<file path="config.mk">
export PLATFORM = asap7
export DESIGN_NAME = rv32i_wb_master
export DESIGN_NICKNAME = d
export VERILOG_FILES = /design/src/rtl/rv32i_wb_master.sv
export SDC_FILE = /design/constraint.sdc
export NUM_CORES = 1
export LEC_CHECK = 0
export BUFFER_PORTS_ARGS = -buffer_cell BUFx3_ASAP7_75t_R
export CAP_MARGIN = 20
export CORE_ASPECT_RATIO = 1.5
export CORE_UTILIZATION = 55
export CORNER = BC
export CTS_BUF_LIST = BUFx8_ASAP7_75t_R BUFx16f_ASAP7_75t_R
export CTS_CLUSTER_DIAMETER = 50
export CTS_CLUSTER_SIZE = 10
export DETAILED_ROUTE_END_ITERATION = 6
export GPL_ROUTABILITY_DRIVEN = 0
export HOLD_SLACK_MARGIN = 3.0
export PLACE_DENSITY_LB_ADDON = 0.12
export RECOVER_POWER = 50
export SETUP_SLACK_MARGIN = 10.0
export SYNTH_ARGS = -nofsm -noshare
export SYNTH_HDL_FRONTEND = slang
export SYNTH_SLANG_ARGS = --single-unit
</file>
<file path="constraint.sdc">
# times in ps, capacitances in fF
create_clock -name clk_i -period 720 [get_ports clk_i]
set_clock_uncertainty 15 [all_clocks]
set_input_delay 72 -clock clk_i [delete_from_list [all_inputs] [get_ports clk_i]]
set_output_delay 72 -clock clk_i [all_outputs]
set_load 3 [all_outputs]
</file>
<file path="src/rtl/rv32i_wb_master.sv">
`default_nettype none
// ============================================================================
// Module   : rv32i_wb_master
// Brief    : RV32I load/store unit front-end driving a Wishbone classic bus.
// Revision : 1.0 - initial release
// ============================================================================
module rv32i_wb_master #(
    parameter int XLEN    = 32,
    parameter int TIMEOUT = 255
) (
    input  logic            clk_i,
    input  logic            rst_i,
    // load/store request channel
    input  logic            req_valid_i,
    output logic            req_ready_o,
    input  logic            req_we_i,
    input  logic [XLEN-1:0] req_addr_i,
    input  logic [1:0]      req_size_i,
    input  logic            req_unsigned_i,
    input  logic [XLEN-1:0] req_wdata_i,
    // response channel
    output logic            rsp_valid_o,
    output logic [XLEN-1:0] rsp_rdata_o,
    output logic            rsp_err_o,
    // Wishbone classic master
    input  logic [XLEN-1:0] master_dat_i,
    output logic [XLEN-1:0] master_dat_o,
    output logic [XLEN-3:0] adr_o,
    output logic [3:0]      sel_o,
    output logic            cyc_o,
    output logic            stb_o,
    output logic            we_o,
    input  logic            ack_i,
    input  logic            err_i
);

    typedef enum logic [1:0] {
        S_IDLE = 2'd0,
        S_BUS  = 2'd1,
        S_RESP = 2'd2
    } state_t;

    localparam logic [7:0] C_TMO_LAST = 8'(TIMEOUT - 1);

    state_t          r_state;
    state_t          w_next_state;

    logic [XLEN-1:0] r_addr;
    logic [1:0]      r_size;
    logic            r_we;
    logic            r_uns;
    logic [XLEN-1:0] r_wdata;
    logic            r_err;
    logic [XLEN-1:0] r_rdata;
    logic [7:0]      r_cnt;
    logic            r_cyc;

    logic            w_accept;
    logic            w_misaligned;
    logic            w_bus_done;
    logic            w_timeout;
    logic [3:0]      w_sel;
    logic [XLEN-1:0] w_wdat;
    logic [4:0]      w_lane_sh;
    logic [XLEN-1:0] w_shifted;
    logic [XLEN-1:0] w_load_ext;

    assign w_accept     = (r_state == S_IDLE) && req_valid_i;
    assign w_misaligned = (req_size_i == 2'b11)
                       || ((req_size_i == 2'b01) && req_addr_i[0])
                       || ((req_size_i == 2'b10) && (req_addr_i[1:0] != 2'b00));
    assign w_bus_done   = ack_i || err_i;
    assign w_timeout    = (r_cnt == C_TMO_LAST);

    always_comb begin
        w_next_state = r_state;
        case (r_state)
            S_IDLE:  if (req_valid_i) w_next_state = w_misaligned ? S_RESP : S_BUS;
            S_BUS:   if (w_bus_done || w_timeout) w_next_state = S_RESP;
            S_RESP:  w_next_state = S_IDLE;
            default: w_next_state = S_IDLE;
        endcase
    end

    always_ff @(posedge clk_i or posedge rst_i) begin
        if (rst_i) begin
            r_state <= S_IDLE;
        end else begin
            r_state <= w_next_state;
        end
    end

    // Byte-lane enables and store-data replication from the captured request
    always_comb begin
        w_sel  = 4'b0000;
        w_wdat = r_wdata;
        case (r_size)
            2'b00: begin
                w_sel  = 4'b0001 << r_addr[1:0];
                w_wdat = {(XLEN/8){r_wdata[7:0]}};
            end
            2'b01: begin
                w_sel  = 4'b0011 << r_addr[1:0];
                w_wdat = {(XLEN/16){r_wdata[15:0]}};
            end
            default: begin
                w_sel  = 4'b1111;
                w_wdat = r_wdata;
            end
        endcase
    end

    assign w_lane_sh = {r_addr[1:0], 3'b000};
    assign w_shifted = master_dat_i >> w_lane_sh;

    always_comb begin
        w_load_ext = w_shifted;
        case (r_size)
            2'b00:   w_load_ext = {{(XLEN-8){~r_uns & w_shifted[7]}}, w_shifted[7:0]};
            2'b01:   w_load_ext = {{(XLEN-16){~r_uns & w_shifted[15]}}, w_shifted[15:0]};
            default: w_load_ext = w_shifted;
        endcase
    end

    always_ff @(posedge clk_i or posedge rst_i) begin
        if (rst_i) begin
            r_addr  <= '0;
            r_size  <= 2'b00;
            r_we    <= 1'b0;
            r_uns   <= 1'b0;
            r_wdata <= '0;
            r_err   <= 1'b0;
            r_rdata <= '0;
            r_cnt   <= 8'd0;
            r_cyc   <= 1'b0;
        end else begin
            r_cyc <= (w_next_state == S_BUS);
            if (w_accept) begin
                r_addr  <= req_addr_i;
                r_size  <= req_size_i;
                r_we    <= req_we_i;
                r_uns   <= req_unsigned_i;
                r_wdata <= req_wdata_i;
                r_err   <= w_misaligned;
                r_rdata <= '0;
                r_cnt   <= 8'd0;
            end else if (r_state == S_BUS) begin
                // Simultaneous ack and err is reported as an error
                if (w_bus_done) begin
                    r_err   <= err_i;
                    r_rdata <= (err_i || r_we) ? '0 : w_load_ext;
                end else if (w_timeout) begin
                    r_err   <= 1'b1;
                    r_rdata <= '0;
                end else begin
                    r_cnt <= r_cnt + 8'd1;
                end
            end
        end
    end

    assign req_ready_o  = (r_state == S_IDLE);
    assign cyc_o        = r_cyc;
    assign stb_o        = r_cyc;
    assign we_o         = r_cyc & r_we;
    assign adr_o        = r_cyc ? r_addr[XLEN-1:2] : '0;
    assign sel_o        = r_cyc ? w_sel : 4'b0000;
    assign master_dat_o = r_cyc ? w_wdat : '0;

    assign rsp_valid_o  = (r_state == S_RESP);
    assign rsp_err_o    = rsp_valid_o & r_err;
    assign rsp_rdata_o  = rsp_valid_o ? r_rdata : '0;

endmodule
`default_nettype wire
</file>
==> Yosys cells after proc, flatten, opt, wreduce, memory -nomap -nowiden <==
Index checks and enable logic that the tools add are counted.
{ "totals": {"reg_bits": 112, "inputBits": 105, "output_inout_bits": 104, "elab_cells": 68} }
{ "op_classes": {"add_sub_neg": 1, "eq_ne": 10, "shifts": 3, "n_mux": 24, "bitwise_logic": 5, "n_reduce_logical": 15} }
{ "ops": {"columns": ["operator", "count"], "rows": [
  ["2-to-1 mux 32 bit", 7],
  ["one-hot mux 32 bit (2 select lines)", 2],
  ["2-to-1 mux 8 bit", 4],
  [">> shifter 32 x 5 -> 32 bit", 1],
  ["2-to-1 mux 30 bit", 1],
  ["adder 8 x 1 -> 8 bit (second input constant)", 1],
  ["equality test 2 x 1 -> 1 bit (second input constant)", 4],
  ["equality test 8 bit (second input constant)", 1],
  ["one-hot mux 4 bit (2 select lines)", 1],
  ["equality test 2 bit (second input constant)", 3],
  ["2-to-1 mux 2 bit", 3],
  ["logical OR 1 bit", 5],
  ["AND 1 bit", 4],
  ["zero test 2 bit", 2],
  ["2-to-1 mux 1 bit", 4],
  ["2-to-1 mux 4 bit", 1],
  ["!= test 2 bit (second input constant)", 2],
  ["one-hot mux 2 bit (2 select lines)", 1],
  ["nonzero test 2 bit", 2],
  ["left shift 1 x 2 -> 4 bit (first input constant)", 1],
  ["left shift 2 x 2 -> 4 bit (first input constant)", 1],
  ["logical AND 1 bit", 3],
  ["AND reduction 3 bit", 1],
  ["nonzero test 3 bit", 1],
  ["2 further kinds", 2]
]} }

==> Longest topological paths before layout <==
Gate-level depths: netlist of the first run.
{ "logic_depth": {"word_depth": 8, "ltp_mapped": 7, "depth_no_buf": 5} }

==> Least setup slack after synthesis of the first run <==
OpenSTA, ideal clock, no wires.
{ "synth_timing": {"path_type": "reg-to-output", "start": "reg r_state[1]", "end": "out rsp_rdata_o[10]", "arrival_ps": 173.4, "required_ps": 633.0, "slack_ps": 459.6, "stages_incl_launch_ff": 6, "n_path_buf": 2, "path_cell_list": "DFFASRHQNx1 INVx1 BUFx2 NAND2x1 BUFx2 NOR2x1"} }
{ "synth_via": {"elab_chain_cells": 2} }
{ "synth_lines": {"columns": ["item", "line", "text"], "rows": [
  ["from (decl)", "45", "state_t r_state;"],
  ["from (signal assigned)", "89", "r_state <= w_next_state;"],
  ["equality test 2 bit", "170", "assign rsp_valid_o = (r_state == S_RESP);"],
  ["2-to-1 mux 32 bit", "172", "assign rsp_rdata_o = rsp_valid_o ? r_rdata : '0;"],
  ["to (decl)", "23", "output logic [XLEN-1:0] rsp_rdata_o,"]
]} }
Every way passes these cells.

==> Final worst setup path of the first run <==
{ "layout_timing": {"start": "reg r_state[0]", "end": "reg r_wdata[11]"} }
{ "layout_via": {"elab_chain_cells": 2} }
{ "layout_lines": {"columns": ["item", "line", "text"], "rows": [
  ["zero test 2 bit", "68", "assign w_accept = (r_state == S_IDLE) && req_valid_i;"],
  ["logical AND 1 bit", "68", null],
  ["to (signal assigned)", "143", "r_wdata <= req_wdata_i;"],
  ["to (decl)", "52", "logic [XLEN-1:0] r_wdata;"]
]} }
Every way passes these cells.
A chain may end at the register's enable or synchronous reset.

==> results of run 1 <==
==> stage by stage <==
step / util [%] / hold WS (ps) / total power [mW]
2_1_floorplan: - / 23.2 / 0.569
5_1_grt: 71.2 / 21.5 / 0.814
4_1_cts: 71.6 / 23.8 / 0.792
3_3_place_gp: 69.9 / 24.3 / 0.633
3_5_place_dp: 69.9 / 24.8 / 0.638
6_report: 71.2 / 23.7 / 0.791
==> critical path: stages, from the launching register on <==
cell and delay (ps):
DFFASRHQNx1 100, BUFx2 92, AND2x2 38, NAND2x2 7, BUFx6f 34, NAND2x1 34, OA21x2 20
==> report_power, final <==
part / leakage (nW) / internal [mW] / total (mW) / switching [mW]
sequential: 12.7 / 0.246 / 0.306 / 0.0596
combinational: 45.5 / 0.169 / 0.329 / 0.160
clock: 2.00 / 0.0657 / 0.156 / 0.0903
==> layout by cell type, fill, tap and decap left out <==
cell	n
AND3x1	29
AND4x1	1
NAND2x1	93
INVx4	2
OA21x2	72
OR4x1	4
CKINVDCx6p67	2
CKINVDCx8	1
AO221x1	6
AO211x2	2
BUFx6f	1
AND2x2	27
AO221x2	10
OR2x2	21
NAND2x2	1
INVx1	44
BUFx3	158
OA211x2	33
AOI21x1	11
INVx5	1
NOR2x1	57
INVx3	1
BUFx2	52
OAI21x1	9
TIEHIx1	111
AOI211x1	8
AO32x1	3
BUFx8	9
OR5x1	1
DFFASRHQNx1	111
AO21x1	43
XOR2x2	3
OR3x1	5
NAND3x1	1
OAI22x1	9
==> worst max path at each step <==
stage / startpoint / to / slack, ps / cells after the start
after floorplan: rst_i / r_addr[0]$_DFFE_PP0P_ / 428 / 1
after global placement: r_state[0]$_DFF_PP0_ / r_wdata[17]$_DFFE_PP0P_ / 349 / 6
after detailed placement: r_state[0]$_DFF_PP0_ / r_wdata[26]$_DFFE_PP0P_ / 344 / 6
after CTS: r_addr[1]$_DFFE_PP0P_ / sel_o[2] / 319 / 4
after global routing: r_state[0]$_DFF_PP0_ / r_wdata[26]$_DFFE_PP0P_ / 274 / 6
final: r_state[0]$_DFF_PP0_ / r_wdata[11]$_DFFE_PP0P_ / 250 / 6
==> state kept, by name (all words and copies together), names as in the netlist <==
register  count
r_addr       32
r_rdata      32
r_wdata      32
r_cnt         8
r_size        2
r_state       2
r_err         1
r_uns         1
r_we          1
==> metal layers <==
layer  part of all wire, %  track usage, %
M2                      31            22.8
M3                      53            25.9
M4                      12            5.10
M5                     4.3            3.61
M6                       0               0
M7                       0               0
==> layout make-up <==
class	instances	area [sq um]
fill	948	47.8
sequential	111	42.1
timing repair buffer	211	17.8
tie	111	4.86
inverter	44	1.92
clock buffer	9	1.57
clock inverter	7	1.37
tap	116	3.38
multi-input combinational	449	45.0
==> cells by family after synthesis <==
logic type	Yosys count
other cells	1
compound gates	206
buf+inv	95
simple gates	240
flops	111
xor+xnor	3
==> run metrics, run 1 <==
outcome finished, violations left; failing checks capacitance limit, slew limit; Die Width 12.6 um; HPWL Detailed around 1700 um; Min-Delay Endpoint r_addr[24]$_DFFE_PP0P_; Cell Area, Placed 116 sq um; Critical R2R Capture r_wdata[11]$_DFFE_PP0P_; most numerous cell in the Yosys netlist DFFASRHQNx1; Syn Std Cell Area between 90 and 100 sq um; DRC 0; largest net degree at the start of global routing 134; post-detailed-route via-to-cell ratio between 6 and 7; Post-Route Setup TNS 0 ps; Syn Inst Count 656; Slew Limit Fails 54; dpl cells 1042; Warnings, synthesis 1; r2r worst-path depth 6; post-synthesis compound-gate area fraction 25.0%; Core Area 166 sq um; Clock Latency Late Sink approximately 43 ps; crit path DAT 484 ps; # port buffers 208; nets 1042; pre-CTS WS 344 ps; xor/xnor share of the synthesized area 0.517%; Final Hold Violating Endpoints 0; total gr overflow 0; Antenna diodes 0; WL final 2240 um; die height 17.9 um; largest family of logic cells by synthesized area compound AO/OA/AOI/OAI gates; Hold Path Class in2reg; Detail Route Antenna Nets 0; Worst setup EP type flip-flop; hold depth 2; fin area around 120 sq um; PwrDens 6710 nW/um^2; TritonCTS clock tree done; RSZ-0062 raised after global routing false; M4 wire length 260 um; Max Clock Freq 2130 MHz; Max-Cap Viols 1; maximum VDD drop 2810 uV; sequential element share of the synthesized area 45.2%; Sink Count ~110; Synth async-reset ratio 100%; Ports ~210; Synth area leader DFFASRHQNx1; Hold Buf Count CTS 0; Startpoint Class flip-flop; number of core rows between 50 and 60; Slew headroom -6.48%; first-pass GRT wire length 3480 um; WL M2 just under 700 um; critical path class reg2reg; leading post-synthesis cells by cell area DFFASRHQNx1 45%, NAND2x1 8.8%, OA21x2 7.9%, NOR2x1 5.4%, OA211x2 4.1%; Req. time, crit path 733 ps; Setup-failing EPs final 0; setup bufs post-CTS 0; vias post-DR 7142; PnR worst setup slack 250 ps; iteration count of the initial detailed-routing pass 4; average size of a mapped cell 0.142 sq um; M3 wire length 1190 um; Max clock buf depth 2; Primary FF master, synth DFFASRHQNx1; clock root buffer BUFx8; Final Non-Filler Cells 1058; area grow syn2layout 26.6%; CTS H-tree depth 3; Initial Utilization 56.2%; Netlist cell types 29; PostCTS Resize Cnt 0; vias in the first global route 6865; leakage 60.2 nW; Worst Tran Pin Value 341 ps; Crit Path Max Fanout 133; overall routing resource usage 11.8%; die area between 200 and 250 sq um; part of the cycle the worst path needs 65.3%; CTS Buf Count 9; min-delay src req_addr_i[24]; Reg-to-Reg Start r_state[0]$_DFF_PP0_; Clock transition at path regs 19 ps; synth cell count leaders 111 x DFFASRHQNx1, 94 x NAND2x1, 72 x OA21x2, 57 x NOR2x1, 45 x BUFx2; Simple-Gate Fraction of Synth Area about 23%; Synth Register Bits about 110; Period minus WS final 470 ps; adder-cell share of the synthesized area 0%; share of layout cells above drive strength 1 42.0%; DR WL/cell approximately 2.1 um; share of the synthesized area in the top cell type 45.2%; R2R Setup Slk 250 ps; DRT iter0 DRCs 199
Note: power is estimated with default switching activity, not from simulation.
==> inputs of run 2 (changes only) <==
Settings changed: CORE_UTILIZATION 55 to 54.
Clock period 720 ps to 470 ps, I/O delays scaled along.
==> run metrics, run 2 (synthesized netlist as in run 1, its figures left out) <==
outcome finished, violations left (unchanged); failing checks capacitance limit, slew limit (unchanged); CP cell instances AND2x2 -> NAND2x1 -> BUFx2 -> OA21x2 (was BUFx2 -> AND2x2 -> NAND2x2 -> BUFx6f -> NAND2x1 -> OA21x2); critical path class reg2reg (unchanged); Crit Path Max Fanout 57 (was 133); Worst Tran Pin Value 390 ps (was 341 ps); Die Width 12.7 um (was 12.6 um); Clock Latency Late Sink 44 ps (was 43 ps); PostCTS Resize Cnt 0 (unchanged); setup bufs post-CTS 0 (unchanged); highest-count cells in the layout ignoring fill and taps 192 x BUFx3, 111 x DFFASRHQNx1, 111 x TIEHIx1, 94 x NAND2x1, 91 x BUFx2 (was 158 x BUFx3, 111 x DFFASRHQNx1, 111 x TIEHIx1, 93 x NAND2x1, 72 x OA21x2); total power 1.23 mW (was 0.791 mW); Core Area 170 sq um (was 166 sq um); M3 wire length 1240 um (was 1190 um); Max-Cap Viols 1 (unchanged); TritonCTS clock tree done (unchanged); Max clock buf depth 2 (unchanged); M4 wire length 272 um (was 260 um); Initial Utilization 54.7% (was 56.2%); WL M2 728 um (was 683 um); post-detailed-route via-to-cell ratio 6.68 (was 6.75); HPWL Detailed 1730 um (was 1690 um); Max stage delay cell, worst path NAND2x1 (was DFFASRHQNx1); # port buffers 208 (unchanged); Setup-failing EPs final 0 (unchanged); vias in the first global route 7261 (was 6865); maximum VDD drop 3600 uV (was 2810 uV); DRT iter0 DRCs 158 (was 199); Startpoint Class flip-flop (unchanged); CTS Buf Count 9 (unchanged); CTS H-tree depth 3 (unchanged); Slew Limit Fails 65 (was 54); number of core rows 59 (was 58); part of the cycle the worst path needs 79.8% (was 65.3%); Worst setup EP type flip-flop (unchanged); DR WL/cell 2.08 um (was 2.11 um); Post-Route Setup TNS 0 ps (unchanged); Detail Route Antenna Nets 0 (unchanged); Top Registers r_addr x32, r_rdata x32, r_wdata x32 (unchanged); clock root buffer BUFx8 (unchanged); multi-input logic area 45.0 sq um (about the same); die height 18.1 um (was 17.9 um); Hold Path Class in2reg (unchanged); overall routing resource usage 12.4% (was 11.8%); largest net degree at the start of global routing 71 (was 134); nets 1116 (was 1042); Slew headroom -21.8% (was -6.48%); Worst path max stage delay 110 ps (was 100 ps); iteration count of the initial detailed-routing pass 4 (unchanged); fillers 910 (was 948); Hold Buf Count CTS 68 (was 0); pre-CTS WS 172 ps (was 344 ps); most common cell after layout, fill and taps aside BUFx3 (unchanged); Period minus WS final 375 ps (was 470 ps); first-pass GRT wire length 3680 um (was 3480 um); leakage 64.6 nW (was 60.2 nW); Ports 209 (unchanged); vias post-DR 7570 (was 7142); RSZ-0062 raised after global routing false (unchanged); total gr overflow 0 (unchanged); PwrDens 9900 nW/um^2 (was 6710 nW/um^2); Clock transition at path regs 16 ps (was 19 ps); Sink Count 111 (unchanged); crit path DAT 389 ps (was 484 ps); share of layout cells above drive strength 1 46.2% (was 42.0%); Final Hold Violating Endpoints 0 (unchanged); die area 230 sq um (was 226 sq um); area grow syn2layout 33.1% (was 26.6%); register area 42.1 sq um (unchanged); DRC 0 (unchanged); Req. time, crit path 484 ps (was 733 ps); PnR worst setup slack 95.0 ps (was 250 ps); Max Clock Freq 2670 MHz (was 2130 MHz); WL final 2360 um (was 2240 um); Antenna diodes 0 (unchanged)
## run 2: changes by cell type in the layout (fill, tap and decap cells not counted), moves of 2 or more
cell,previous run,this run
BUFx2,52,91
BUFx3,158,192
CKINVDCx5p33,0,2
INVx4,2,0
## run 2: worst max-delay path, delay by kind of cell, from the launching register on
family / cells / cell delay (ps)
compound gates: 1 / 34
buf+inv: 1 / 104
flops: 1 / 55
simple gates: 2 / 136
## run 2: power by group
part / leakage, nW / total (mW) / internal (mW) / switching, mW
clock network: 2.01 / 0.241 / 0.107 / 0.134
logic: 49.9 / 0.537 / 0.265 / 0.272
registers: 12.7 / 0.449 / 0.377 / 0.0713
## run 2: through the flow
stage	instance area [sq um]	hold slack, ps	cells	utilization [%]
3_3_place_gp	116	24.9	1047	68.3
5_1_grt	124	3.27	1134	72.8
2_1_floorplan	98.0	23.2	766	-
4_1_cts	124	4.15	1131	72.9
3_5_place_dp	116	24.7	1047	68.3
6_report	124	5.64	1134	72.8
## run 2: layout make-up
| cell class | instances | area share, % |
|---|---|---|
| flip-flops and latches | 111 | 33.9 |
| clock buffers | 10 | 1.41 |
| well taps | 118 | 2.78 |
| tie cells | 111 | 3.92 |
| multi-input cells | 449 | 36.3 |
| repair buffers | 285 | 19.1 |
| inverters | 44 | 1.55 |
| clock inverters | 6 | 1.00 |
## run 2: final timing paths
kind | startpoint | to | slack, ps | cells after the start
max | r_state[1]$_DFF_PP0_ | r_wdata[16]$_DFFE_PP0P_ | 95 | 4
min | master_dat_i[29] | r_rdata[29]$_DFFE_PP0P_ | 6 | 2
max reg2reg | r_state[1]$_DFF_PP0_ | r_wdata[16]$_DFFE_PP0P_ | 95 | 4
min reg2reg | r_rdata[9]$_DFFE_PP0P_ | r_rdata[9]$_DFFE_PP0P_ | 25 | 1
max in group asynchronous | rst_i | r_wdata[29]$_DFFE_PP0P_ | 178 | 3
min in group asynchronous | rst_i | r_addr[11]$_DFFE_PP0P_ | 85 | 2
## run 2: metal layers
layer | global-route usage, % | up-vias | share of wire, %
M1 | - | 2818 | -
M2 | 25.3 | 4038 | 31
M3 | 26.8 | 597 | 53
M4 | 4.20 | 117 | 12
M5 | 4.49 | 0 | 4.9
M6 | 0 | 0 | 0
M7 | 0 | - | 0
==> inputs of run 3 (changes only) <==
Clock period 470 ps to 370 ps, I/O delays scaled along.
==> run metrics, run 3 (synthesized netlist as in run 1, its figures left out) <==
outcome finished, violations left (unchanged); failing checks capacitance limit, slew limit (unchanged); post-detailed-route via-to-cell ratio 6.62 (was 6.68); maximum VDD drop 4670 uV (was 3600 uV); Startpoint Class flip-flop (unchanged); Slew Limit Fails 7 (was 65); PwrDens 12300 nW/um^2 (was 9900 nW/um^2); HPWL Detailed 1780 um (was 1730 um); leakage 67.4 nW (was 64.6 nW); Post-Route Setup TNS 0 ps (unchanged); Top Registers r_addr x32, r_rdata x32, r_wdata x32 (unchanged); Final Core Density 75.2% (was 72.8%); multi-input logic area 45.0 sq um (unchanged); Clock transition at path regs 15 ps (was 16 ps); uppermost layer routed M5 (unchanged); M3 wire length 1300 um (was 1240 um); WL final 2400 um (was 2360 um); vias in the first global route 7514 (was 7261); first-pass GRT wire length 3730 um (was 3680 um); Core Area 170 sq um (unchanged); Worst Tran Pin Value 320 ps (was 390 ps); # port buffers 208 (unchanged); number of core rows 59 (unchanged); fin area 128 sq um (was 124 sq um); part of the cycle the worst path needs 89.2%; Worst setup EP type primary output (was flip-flop); TritonCTS clock tree done (unchanged); Setup-failing EPs final 0 (unchanged); die area 230 sq um (unchanged); overall routing resource usage 12.6% (was 12.4%); DRC 0 (unchanged); iteration count of the initial detailed-routing pass 4 (unchanged); most common cell after layout, fill and taps aside BUFx3 (unchanged); Clock Latency Late Sink 43 ps (was 44 ps); CTS Buf Count 9 (unchanged); total power 1.57 mW (was 1.23 mW); M4 wire length 255 um (was 272 um); share of layout cells above drive strength 1 48.9% (was 46.2%); RSZ-0062 raised after global routing false (unchanged); Max Clock Freq around 3000 MHz; Die Width 12.7 um (unchanged); Crit Path Max Fanout 24 (was 57); highest-count cells in the layout ignoring fill and taps 203 x BUFx3, 138 x BUFx2, 111 x DFFASRHQNx1, 111 x TIEHIx1, 94 x NAND2x1 (was 192 x BUFx3, 111 x DFFASRHQNx1, 111 x TIEHIx1, 94 x NAND2x1, 91 x BUFx2); Hold Path Class in2reg (unchanged); critical path class reg2out (was reg2reg); CTS H-tree depth 3 (unchanged); DR WL/cell 2.02 um (was 2.08 um); Final Non-Filler Cells 1191 (was 1134); crit path DAT 278 ps (was 389 ps); Max-Cap Viols 1 (unchanged); PostCTS Resize Cnt 0 (unchanged); Final Hold Violating Endpoints 0 (unchanged); largest net degree at the start of global routing 58 (was 71); vias post-DR 7879 (was 7570); WL M2 739 um (was 728 um); nets 1173 (was 1116); Ports 209 (unchanged); setup bufs post-CTS 0 (unchanged); fillers 848 (was 910); Period minus WS final 330 ps; Sink Count 111 (unchanged); DRT iter0 DRCs 225 (was 158); dpl cells 1055 (was 1047); die height 18.1 um (unchanged); Req. time, crit path 318 ps (was 484 ps); Detail Route Antenna Nets 0 (unchanged); area grow syn2layout 37.4% (was 33.1%); Initial Utilization 54.7% (unchanged); Cell Area, Placed 117 sq um (was 116 sq um); Antenna diodes 0 (unchanged); total gr overflow 0 (unchanged); register area 42.1 sq um (unchanged); Slew headroom -0.0615% (was -21.8%); Max clock buf depth 2 (unchanged); clock root buffer BUFx8 (unchanged)
==> run 3: layout make-up <==
| class | instances | area share, % |
|---|---|---|
| clock buffer | 11 | 1.50 |
| clock inverter | 5 | 0.695 |
| inverter | 44 | 1.50 |
| multi-input combinational | 449 | 35.1 |
| sequential | 111 | 32.9 |
| tap | 118 | 2.69 |
| tie | 111 | 3.79 |
| timing repair buffer | 342 | 21.8 |
==> run 3: metal layers <==
layer,GRT usage [%],vias up
M1,-,2932
M2,25.6,4274
M3,27.7,558
M4,4.08,115
M5,3.84,0
M6,0,0
M7,0,-
==> run 3: final timing paths <==
kind | start | end | slack (ps) | depth (start not counted)
worst max-delay path | r_size[0]$_DFFE_PP0P_ | master_dat_o[12] | 40 | 4
worst min-delay path | req_wdata_i[23] | r_wdata[23]$_DFFE_PP0P_ | 4 | 3
min in group asynchronous | rst_i | r_addr[10]$_DFFE_PP0P_ | 58 | 2
worst max register to register | r_state[0]$_DFF_PP0_ | r_wdata[4]$_DFFE_PP0P_ | 41 | 5
worst min register to register | r_rdata[11]$_DFFE_PP0P_ | r_rdata[11]$_DFFE_PP0P_ | 25 | 1
max in group asynchronous | rst_i | r_rdata[21]$_DFFE_PP0P_ | 131 | 3
==> run 3: per-stage QoR <==
stage               worst slack, ps  hold slack (ps)
floorplan                       113             23.2
global placement               99.7             24.4
detailed placement             94.0             24.9
CTS                            46.0             3.00
global route                   32.2             2.75
finish                         40.1             4.03
==> run 3: power by group <==
part / internal (mW) / switching [mW] / total, mW
clock: 0.145 / 0.160 / 0.305
combinational: 0.348 / 0.344 / 0.692
sequential: 0.479 / 0.0982 / 0.577
==> run 3: critical path: stages (launching register included) <==
cell,delay (ps)
DFFASRHQNx1,75
NAND2x1,95
NAND2x1,14
OA211x2,32
BUFx3,16
==> run 3: timing repair <==
action / in CTS / in global routing
endpoints found under the hold margin: 76 / 10
hold buffers: 110 / 10
endpoints found under the setup margin: 0 / 0
